--- config.mk ---
export PLATFORM = ihp-sg13g2
export DESIGN_NAME = sub_slice_sequencer
export DESIGN_NICKNAME = d
export VERILOG_FILES = /design/src/rtl/sub_slice_sequencer.sv
export SDC_FILE = /design/constraint.sdc
export NUM_CORES = 1
export LEC_CHECK = 0
export BUFFER_PORTS_ARGS = -buffer_cell sg13g2_buf_2
export CAP_MARGIN = 20
export CORE_AREA = 20 20 166 169
export DETAILED_ROUTE_END_ITERATION = 7
export DIE_AREA = 0 0 186 189
export GPL_ROUTABILITY_DRIVEN = 0
export PLACE_DENSITY_LB_ADDON = 0.05
export REMOVE_ABC_BUFFERS = 1
export SYNTH_ARGS = -nofsm -noshare
export SYNTH_HDL_FRONTEND = slang
export SYNTH_SLANG_ARGS = --single-unit
--- constraint.sdc ---
create_clock -name clk -period 6.5 [get_ports clk]
set_input_delay 0.65 -clock clk [delete_from_list [all_inputs] [get_ports clk]]
set_output_delay 0.65 -clock clk [all_outputs]
set_load 0.01 [all_outputs]
--- src/rtl/sub_slice_sequencer.sv ---
// sub_slice_sequencer: runs 32-bit SUB/SBB/CMP/NEG byte-serially through an external 9-bit subtractor slice; ports: clk/rst, in_* request (valid/ready), clr abort, slice_* slice interface, out_* result (valid/ready) with N/Z/C/V flags
module sub_slice_sequencer #(
  parameter int WIDTH = 32,
  parameter int SLICE = 8
) (
  input  logic             clk,
  input  logic             rst,
  input  logic             in_valid,
  output logic             in_ready,
  input  logic [1:0]       in_op,
  input  logic [WIDTH-1:0] in_a,
  input  logic [WIDTH-1:0] in_b,
  input  logic             in_bin,
  input  logic             clr,
  output logic             slice_en,
  output logic [SLICE:0]   slice_a,
  output logic [SLICE:0]   slice_b,
  output logic             slice_ci,
  input  logic [SLICE:0]   slice_diff,
  output logic             out_valid,
  input  logic             out_ready,
  output logic [WIDTH-1:0] out_res,
  output logic             out_wen,
  output logic             out_n,
  output logic             out_z,
  output logic             out_c,
  output logic             out_v
);
  localparam int NSLICE = WIDTH / SLICE;
  localparam int IW = NSLICE > 1 ? $clog2(NSLICE) : 1;
  typedef enum logic [1:0] {IDLE, RUN, DONE} state_t;
  state_t           state_q, state_d;
  logic [IW-1:0]    idx_q, idx_d;
  logic [WIDTH-1:0] op_a_q, op_a_d, op_b_q, op_b_d, res_q, res_d;
  logic [1:0]       op_q, op_d;
  logic             borrow_q, borrow_d, wen_q, wen_d;
  logic [3:0]       flags_q, flags_d;
  logic             last;
  assign last = idx_q == IW'(NSLICE - 1);
  always_comb begin
    state_d  = state_q;
    idx_d    = idx_q;
    op_a_d   = op_a_q;
    op_b_d   = op_b_q;
    res_d    = res_q;
    op_d     = op_q;
    borrow_d = borrow_q;
    wen_d    = wen_q;
    flags_d  = flags_q;
    if (clr) begin
      state_d = IDLE;
      idx_d   = '0;
    end else if (state_q == IDLE && in_valid) begin
      state_d  = RUN;
      idx_d    = '0;
      op_a_d   = in_op == 2'b11 ? '0 : in_a;
      op_b_d   = in_op == 2'b11 ? in_a : in_b;
      op_d     = in_op;
      borrow_d = in_op == 2'b01 && in_bin;
    end else if (state_q == RUN) begin
      res_d[idx_q*SLICE +: SLICE] = slice_diff[SLICE-1:0];
      borrow_d = slice_diff[SLICE];
      idx_d    = last ? '0 : idx_q + 1'b1;
      if (last) begin
        state_d = DONE;
        wen_d   = op_q != 2'b10;
        // overflow judged on the latched operands, so NEG of the most negative value flags V
        flags_d = {res_d[WIDTH-1], res_d == '0, slice_diff[SLICE],
                   (op_a_q[WIDTH-1] ^ op_b_q[WIDTH-1]) & (op_a_q[WIDTH-1] ^ res_d[WIDTH-1])};
      end
    end else if (state_q == DONE && out_ready) begin
      state_d = IDLE;
    end
  end
  always_ff @(posedge clk or posedge rst) begin
    if (rst) begin
      state_q  <= IDLE;
      idx_q    <= '0;
      op_a_q   <= '0;
      op_b_q   <= '0;
      res_q    <= '0;
      op_q     <= '0;
      borrow_q <= 1'b0;
      wen_q    <= 1'b0;
      flags_q  <= '0;
    end else begin
      state_q  <= state_d;
      idx_q    <= idx_d;
      op_a_q   <= op_a_d;
      op_b_q   <= op_b_d;
      res_q    <= res_d;
      op_q     <= op_d;
      borrow_q <= borrow_d;
      wen_q    <= wen_d;
      flags_q  <= flags_d;
    end
  end
  assign in_ready  = state_q == IDLE;
  assign out_valid = state_q == DONE;
  assign slice_en  = state_q == RUN;
  assign slice_a   = slice_en ? {1'b0, op_a_q[idx_q*SLICE +: SLICE]} : '0;
  assign slice_b   = slice_en ? {1'b0, op_b_q[idx_q*SLICE +: SLICE]} : '0;
  assign slice_ci  = slice_en && borrow_q;
  assign out_res   = res_q;
  assign out_wen   = wen_q;
  assign {out_n, out_z, out_c, out_v} = flags_q;
endmodule

==> results of run 1 <==
cell type report:
class | instances | area [µm²]
tie cells | 2 | 14.52
fillers | 1143 | 8996
repair buffers | 200 | 1700
multi-input cells | 377 | 4091
clock buffers | 17 | 749.3
inverters | 5 | 27.22
flip-flops and latches | 108 | 5291
clock inverters | 4 | 21.77
cells by family (layout without fill, tap and decap cells):
family                 after synthesis  count (layout)  share of synthesized area [%]
AND/OR/NAND/NOR                    206             206                          17.42
other                                1               2                        0.07390
flip-flops                         108             108                          53.87
AO/OA/AOI/OAI                      117             117                          11.01
multiplexers                        54              54                          13.23
buffers and inverters               56             226                          4.397
Yosys cell counts:
master	number	area (µm²)
nor2b_1	4	36.29
nor3_1	9	81.65
nand2b_1	6	54.43
nor4_1	10	108.9
and2_1	50	453.6
buf_1	38	275.8
a21oi_1	40	362.9
tielo	1	7.258
buf_4	2	29.03
nand2_1	101	733.0
nand3b_1	1	12.70
or4_1	2	29.03
mux4_1	16	609.6
a21o_1	1	12.70
nand4_1	1	10.89
dfrbpq_1	108	5291
a22oi_1	3	32.55
nor3_2	1	16.33
mux2_1	38	689.5
buf_2	11	99.79
o21ai_1	71	644.1
or3_1	1	12.70
inv_1	5	27.22
or2_1	1	9.072
nand3_1	4	36.29
a221oi_1	2	29.03
nor2_1	14	101.6
and4_1	1	14.52
report_power, final:
part           switching (mW)  total, mW  internal [mW]
clock network           0.186      0.557          0.370
registers              0.0491       1.09           1.04
logic                   0.108      0.225          0.117
sequential cells by signal, indices dropped and copies added (netlist names):
name / flops
borrow_q: 1
flags_q: 4
idx_q: 2
op_a_q: 32
op_b_q: 32
op_q: 2
out_res: 32
out_wen: 1
state_q: 2
stage by stage:
stage	cells	worst slack [ps]	power [mW]	hold slack [ps]
6_report	713	4183	1.875	281.2
5_1_grt	713	4067	1.941	292.7
4_1_cts	713	4145	1.887	284.0
3_5_place_dp	692	4256	1.329	275.0
3_3_place_gp	692	4322	1.323	271.7
2_1_floorplan	492	3542	1.226	261.7
worst max-delay path: cells and delay by family, from the launching register on:
family	cells	cell delay, ps
AND/OR/NAND/NOR	1	90
buffers and inverters	3	690
flip-flops	1	260
multiplexers	1	320
how the worst min path moves through the flow:
stage	from	to	slack (ps)	depth (start not counted)
6_report	op_a_q[25]$_DFFE_PP0P_	op_a_q[25]$_DFFE_PP0P_	280	2
5_1_grt	op_a_q[3]$_DFFE_PP0P_	op_a_q[3]$_DFFE_PP0P_	290	2
4_1_cts	op_a_q[19]$_DFFE_PP0P_	op_a_q[19]$_DFFE_PP0P_	280	2
3_5_place_dp	op_a_q[19]$_DFFE_PP0P_	op_a_q[19]$_DFFE_PP0P_	280	2
3_3_place_gp	op_a_q[20]$_DFFE_PP0P_	op_a_q[20]$_DFFE_PP0P_	270	2
2_1_floorplan	op_a_q[10]$_DFFE_PP0P_	op_a_q[10]$_DFFE_PP0P_	260	2
metal layers:
layer	part of all wire, %	GRT usage (%)	vias to the layer above
Metal5	0	0	-
Metal3	44	12.62	24
Metal4	0.57	0	0
Metal1	-	-	2296
Metal2	55	19.52	1901
cells in the final DEF, fill, tap and decap left out, types with 2 or more instances in the layout:
cell type,instances
or4_1,2
buf_2,137
mux2_1,38
tielo,2
a22oi_1,3
inv_1,9
and2_1,50
a221oi_1,2
a21oi_1,40
nand3_1,4
nor3_1,9
buf_16,16
buf_1,63
dfrbpq_1,108
nand2b_1,6
nor2_1,14
o21ai_1,71
mux4_1,16
nor4_1,10
nor2b_1,4
nand2_1,101
==> flow_summary.yaml, run 1 <==
worst_setup_path:
  r2r_slack_ps: 4580
  critical_path_arrival_ps: 1670
  startpoint_type: "register"
  critical_path_class: "register to output port"
  reg2reg_from: "state_q[0]$_DFFE_PP0P_"
  crit_end: "slice_a[4]"
  cp_common_cell: "buf_1"
  reg2reg_depth: 11
  worstPathRequired_ps: 5850
  r2r_end: "op_b_q[21]$_DFFE_PP0P_"
  crit_chain: "buf_1 > buf_1 > mux4_1 > and2_1 > buf_2"
  crit_start: "idx_q[0]$_DFFE_PP0P_"
  crit_path_top_delay_cell: "buf_1"
  crit_path_max_fanout: 8
  slowest_delay_ps: 380
  end_kind: "output port"
route:
  vias: 4221
  drt_iter0_markers: 179
  wirelength_um: 20690
  drtAntennaViolNets: 0
  viasPerCell: 5.920
  wl_per_cell_um: 29.01
  drc: 0
  wl_metal3_um: 9159
  wl_metal4_um: 117
  drt-metal2-wl_um: 11410
  first_pass_iters: 4
logic_synthesis:
  syn_area_um2: 9821
  syn_inst: 542
  ys_warn_count: 1
  ys_ff_latch: 108
  ys_seq_area_share_pct: 53.87
  synth_area_per_cell_um2: 18.12
  synth_cell_types: 28
placement:
  dp_hpwl_um: 16730
  portBuffers: 137
  place_area_um2: 11120
timing:
  slew_headroom_pct: 56.59
  fmax_mhz: 431.6
  drv_fanout: 1
  finalMaxSlewViolations: 0
  hold_viol_final: 0
  layout_min_cycle_time_ps: 2317
  fin_crit_sh_pct: 35.64
  setup_tns_ps: 0
  worst_slew_pin_slew_ps: 1089
  finalSetupViolCount: 0
  fin_skew_ps: 3.184
  rsz0062_at_grt: "no"
layout:
  finish.utilization_pct: 56.94
  nets: 792
  drive_above_1_share_pct: 21.74
  area_growth_pct: 21.12
  stdcell_area_um2: 11900
  antenna_cells: 0
floorplan:
  dieArea_um2: 35150
  core_region_area_um2: 20890
  nWellTaps: 0
  io_pins: 140
  rows: 38
  initial_utilization_pct: 47.01
  die_h_um: 189
  fp.dieW_um: 186
pwr:
  max-vdd-ir-drop_mv: 2.492
  power_leakage_nw: 638.0
  pwr_density_cell_nw_per_um2: 157.6
clock_network:
  cts-root-buf: "buf_8"
  cts_sinks: 108
  h-tree-depth: 4
  clock_path_buffers: 2
  cts_hold_buf: 0
  numCtsBuffers: 17
  cts_tree: "built"
  clkTransAtPathRegs_ps: 30
  cts_resized: 0
  clk_latency_ps: 290
  post-cts-setup-buffers: 0
grt:
  grt_pass1_vias: 4562
  antenna_found_initial: 0
  grtUsageTotal_pct: 7.869
  grt_max_degree: 17
  grt-ovfl-total: 0
  grt_pass1_wl_um: 31670
status:
  outcome: "complete, but fails checks"
  violations: "max-fanout violations"
hold_path:
  hp-class: "register to register"
job:
  drv_cap: 0
Power figures use the tool's default switching activity.
==> run 2, diff against run 1 <==
- clock period: 6.5 -> 2.3 ns (I/O delays scaled with it)
==> run 2 against run 1 <==
  * The run still ends with max-fanout violations unresolved
  * Sequential share of layout area shrank 0.29 points
  * Register-to-register slack lost 3700 ps
  * First-iteration DRC count grew 17%
  * Setup slack lost 3600 ps
  * Wire length grew 2.2%
  * Largest power group unchanged
==> flow_summary.yaml, run 2 (same netlist as run 1, synthesis figures left out) <==
clock_network:
  cts_tree: "built"
  numCtsBuffers: 17
  clkTransAtPathRegs_ps: 30
  h-tree-depth: 4
  clock_path_buffers: 2
  cts_hold_buf: 0
  post-cts-setup-buffers: 0
  cts-root-buf: "buf_8"
  cts_sinks: 108
  cts_resized: 0
  clk_latency_ps: 290
hold_path:
  worstHoldStart: "in_a[3]"
  hp-class: "input pin to register"
  whs_path_depth: 3
  min_to: "op_a_q[3]$_DFFE_PP0P_"
route:
  wirelength_um: 21140
  viasPerCell: 6.068
  drc: 0
  drt-metal2-wl_um: 11250
  vias: 4381
  drtAntennaViolNets: 0
  drt_iter0_markers: 209
  wl_metal3_um: 9528
  wl_per_cell_um: 29.28
  first_pass_iters: 4
  wl_metal4_um: 359
  top_layer: "Metal4"
timing:
  setup_slack_ps: 566.2
  slew_headroom_pct: 84.21
  rsz0062_at_grt: "no"
  hold_viol_final: 0
  fmax_mhz: 576.8
  fin_skew_ps: 4.248
  layout_min_cycle_time_ps: 1734
  fin_crit_sh_pct: 75.38
  finalSetupViolCount: 0
  finalMaxSlewViolations: 0
  worst_slew_pin_slew_ps: 395.9
  drv_fanout: 1
layout:
  finish.utilization_pct: 57.31
  area_growth_pct: 21.91
  drive_above_1_share_pct: 22.02
  final_common_cell: "buf_2"
  stdcell_area_um2: 11970
  final-seq-area_um2: 5291
  fillers: 1154
  layout_common_cells: "buf_2, dfrbpq_1, nand2_1"
  nets: 801
  instances_no_fill: 722
  antenna_cells: 0
  multiInputGateArea_um2: 4091
pwr:
  max-vdd-ir-drop_mv: 23.03
  fin_total_pwr_mw: 5.307
  power_leakage_nw: 627.9
  pwr_density_cell_nw_per_um2: 443.2
worst_setup_path:
  reg2reg_from: "state_q[0]$_DFFE_PP0P_"
  crit_path_max_fanout: 8
  critical_path_class: "register to output port"
  r2r_slack_ps: 850
  r2r_end: "op_a_q[0]$_DFFE_PP0P_"
  critical_path_arrival_ps: 1500
  end_kind: "output port"
  reg2reg_depth: 8
  startpoint_type: "register"
  worstPathRequired_ps: 2070
placement:
  portBuffers: 137
  place_area_um2: 11200
  place_inst: 701
  pre_cts_slack_ps: 828.8
  dp_hpwl_um: 17150
grt:
  grt_pass1_vias: 4694
  grt-ovfl-total: 0
  grt_pass1_wl_um: 32810
  grt_max_degree: 17
  antenna_found_initial: 0
  grtUsageTotal_pct: 8.123
floorplan:
  dieArea_um2: 35150
  rows: 38
  initial_utilization_pct: 47.01
  die_h_um: 189
  fp.dieW_um: 186
  core_region_area_um2: 20890
  io_pins: 140
  nWellTaps: 0
job:
  drv_cap: 0
status:
  violations: "max-fanout violations"
  outcome: "complete, but fails checks"
==> run 2: worst max path at each step <==
| stage | from | end | slack, ps |
|---|---|---|---|
| floorplan | in_valid | op_q[0]$_DFFE_PP0P_ | -240 |
| global placement | idx_q[0]$_DFFE_PP0P_ | slice_a[1] | 890 |
| detailed placement | clr | op_a_q[24]$_DFFE_PP0P_ | 830 |
| CTS | idx_q[0]$_DFFE_PP0P_ | slice_a[1] | 550 |
| global route | idx_q[0]$_DFFE_PP0P_ | slice_a[1] | 470 |
| finish | idx_q[0]$_DFFE_PP0P_ | slice_a[1] | 570 |
==> run 2: power by group <==
| part | switching (mW) | internal, mW |
|---|---|---|
| clock network | 0.533 | 1.05 |
| logic | 0.310 | 0.333 |
| registers | 0.136 | 2.95 |
==> run 2: stage by stage <==
| step | hold slack (ps) | setup TNS, ps |
|---|---|---|
| finish | 112.2 | 0 |
| global route | 103.6 | 0 |
| CTS | 90.50 | 0 |
| detailed placement | 278.1 | 0 |
| global placement | 272.6 | 0 |
| floorplan | 261.7 | -14670 |
==> run 2: layout make-up <==
type                            count  area share (%)
Clock buffer                       17           6.259
Clock inverter                      4          0.1818
Inverter                            5          0.2273
Multi-Input combinational cell    377           34.17
Sequential cell                   108           44.19
Tie cell                            2          0.1212
Timing Repair Buffer              209           14.85
==> run 2: worst max-delay path: stages (launching register included) <==
cell      delay, ps
dfrbpq_1        220
buf_1           160
buf_1           330
mux4_1          310
and2_1           90
buf_2            90
==> run 2: per-layer routing <==
layer | vias up | track usage, %
Metal5 | - | 0
Metal4 | 0 | 0
Metal3 | 72 | 13.15
Metal2 | 1990 | 19.99
Metal1 | 2319 | -
==> run 3, diff against run 2 <==
- ABC_AREA: not set -> 1
- CORE_AREA: 20 20 166 169 -> 20 20 169 172
- DIE_AREA: 0 0 186 189 -> 0 0 189 192
- clock period: 2.3 -> 1.6 ns (I/O delays scaled with it)
==> run 3 against run 2 <==
  * The flow still finishes with violations (max-fanout violations)
  * Final area increased by 3.5%
  * Largest cell class unchanged
  * Hold slack lost 81 ps
  * Register-to-register slack worse by 510 ps
  * Critical path depth grew 1
  * Utilization is 0.84 points lower
  * Critical path type unchanged
  * Global-route usage rose by 0.31 points
  * Sequential power grew 50%
  * First-iteration DRC count fell by 12%
==> flow_summary.yaml, run 3 <==
route:
  viasPerCell: 5.776
  wl_metal3_um: 10310
  drt-metal2-wl_um: 11860
  wl_per_cell_um: 25.96
  drc: 0
  drt_iter0_markers: 184
  first_pass_iters: 4
  drtAntennaViolNets: 0
  wirelength_um: 22610
  wl_metal4_um: 434
  vias: 5031
layout:
  antenna_cells: 0
  layout_common_cells: "buf_2, dfrbpq_1, buf_1"
  final-seq-area_um2: 5294
  final_common_cell: "buf_2"
  multiInputGateArea_um2: 3894
  stdcell_area_um2: 12390
  area_growth_pct: 21.20
  drive_above_1_share_pct: 21.93
  nets: 950
  fillers: 1248
hold_path:
  worstHoldStart: "in_a[4]"
  min_to: "op_a_q[4]$_DFFE_PP0P_"
  whs_path_depth: 3
  hp-class: "input pin to register"
worst_setup_path:
  reg2reg_depth: 8
  cp.depth: 6
  crit_path_top_delay_cell: "dfrbpq_2"
  path_delay_family: "buffers and inverters"
  r2r_slack_ps: 340
  crit_chain: "inv_4 > nor2_2 > buf_1 > a22oi_1 > a21oi_1 > buf_2"
  r2r_end: "op_a_q[31]$_DFFE_PP0P_"
  reg2reg_from: "state_q[1]$_DFFE_PP0P_"
  critical_path_arrival_ps: 1310
  startpoint_type: "register"
  crit_path_max_fanout: 8
  crit_buf_inv: 3
  worstPathRequired_ps: 1440
  critical_path_class: "register to output port"
  slowest_delay_ps: 260
  end_kind: "output port"
grt:
  grtUsageTotal_pct: 8.431
  grt_pass1_vias: 5245
  grt_max_degree: 17
  antenna_found_initial: 0
  grt_pass1_wl_um: 34790
  grt-ovfl-total: 0
timing:
  fmax_mhz: 681.9
  drv_fanout: 1
  fin_crit_sh_pct: 91.65
  worst_slew_pin_slew_ps: 312.1
  hold_viol_final: 0
  finalSetupViolCount: 0
  slew_headroom_pct: 87.55
  rsz0062_at_grt: "no"
  finalMaxSlewViolations: 0
  layout_min_cycle_time_ps: 1466
  fin_skew_ps: 10.04
clock_network:
  clkTransAtPathRegs_ps: 30
  cts-root-buf: "buf_8"
  numCtsBuffers: 17
  cts_tree: "built"
  clk_latency_ps: 300
  cts_sinks: 108
  h-tree-depth: 4
  clock_path_buffers: 2
logic_synthesis:
  synth_area_per_cell_um2: 15.44
  synth_ff_type: "dfrbpq_1"
  synth_top_area_cell: "dfrbpq_1"
  syn_inst: 662
  synth_cell_types: 23
  syn_area_um2: 10220
  ys_ff_latch: 108
  ys_seq_area_share_pct: 51.77
  ys_warn_count: 1
  yosysMostFrequentCell: "dfrbpq_1"
  yosys-top-cells-count: "dfrbpq_1, a21oi_1, o21ai_1"
  synth.area.top_cells: "dfrbpq_1, a21oi_1, o21ai_1"
  netlist.area_leader.share_pct: 51.77
floorplan:
  die_h_um: 192
  fp.dieW_um: 189
  rows: 39
  nWellTaps: 0
  core_region_area_um2: 21940
  initial_utilization_pct: 46.59
  dieArea_um2: 36290
  io_pins: 140
status:
  outcome: "complete, but fails checks"
  violations: "max-fanout violations"
pwr:
  max-vdd-ir-drop_mv: 13.81
  pwr_density_cell_nw_per_um2: 663.8
  fin_total_pwr_mw: 8.223
  power_leakage_nw: 667.5
placement:
  dp_hpwl_um: 18200
  place_area_um2: 11560
  portBuffers: 137
job:
  drv_cap: 0
## run 3: through the flow
step	util [%]	std cells	hold WS, ps	setup TNS [ps]	setup slack, ps
2_1_floorplan	-	618	259.4	-190390	-1849
3_3_place_gp	52.70	846	279.2	0	318.1
3_5_place_dp	52.70	846	290.1	0	254.1
4_1_cts	56.22	867	18.39	-0.9629	-0.9629
5_1_grt	56.47	871	0.9875	0	11.70
6_report	56.47	871	31.50	0	133.6
## run 3: report_power, final
group / switching [mW] / total [mW] / internal [mW]
Combinational: 0.706 / 1.31 / 0.602
Clock: 0.763 / 2.27 / 1.50
Sequential: 0.256 / 4.65 / 4.39
## run 3: cell families (layout without fill, tap and decap cells)
family	after synthesis	after routing	synth area share, %
AO/OA/AOI/OAI	189	189	17.35
buffers and inverters	112	320	10.10
flip-flops	108	108	51.77
multiplexers	7	7	1.243
other	1	2	0.07102
AND/OR/NAND/NOR	245	245	19.46
## run 3: what timing repair did
action,in CTS,in global routing
setup buffers,0,2
hold buffers,0,2
endpoints found under the hold margin,0,2
endpoints found under the setup margin,11,12
cloned,0,0
resized for setup,1,3
pin swaps,0,1
## run 3: worst max-delay path by stage
stage	start	slack, ps	to
2_1_floorplan	state_q[1]$_DFFE_PP0P_	-1850	op_q[0]$_DFFE_PP0P_
3_3_place_gp	idx_q[0]$_DFFE_PP0P_	320	slice_a[3]
3_5_place_dp	idx_q[0]$_DFFE_PP0P_	250	slice_a[7]
4_1_cts	idx_q[0]$_DFFE_PP0P_	-1	slice_a[7]
5_1_grt	state_q[0]$_DFFE_PP0P_	10	slice_ci
6_report	idx_q[1]$_DFFE_PP0P_	130	slice_b[5]
## run 3: layout make-up
cell class | instances | share of cell area, %
Clock buffer | 17 | 6.050
Clock inverter | 4 | 0.1758
Inverter | 67 | 3.149
Multi-Input combinational cell | 441 | 31.43
Sequential cell | 108 | 42.74
Tie cell | 2 | 0.1172
Timing Repair Buffer | 232 | 16.33
## run 3: tightest hold or removal path, stage by stage
cell and delay, ps:
buf_2 60, nand3_1 40, o21ai_1 40
## run 3: routing by layer
layer / global-route usage (%) / share of wire, %
Metal5: 0 / 0.027
Metal4: 0 / 1.9
Metal3: 13.94 / 46
Metal2: 20.57 / 52
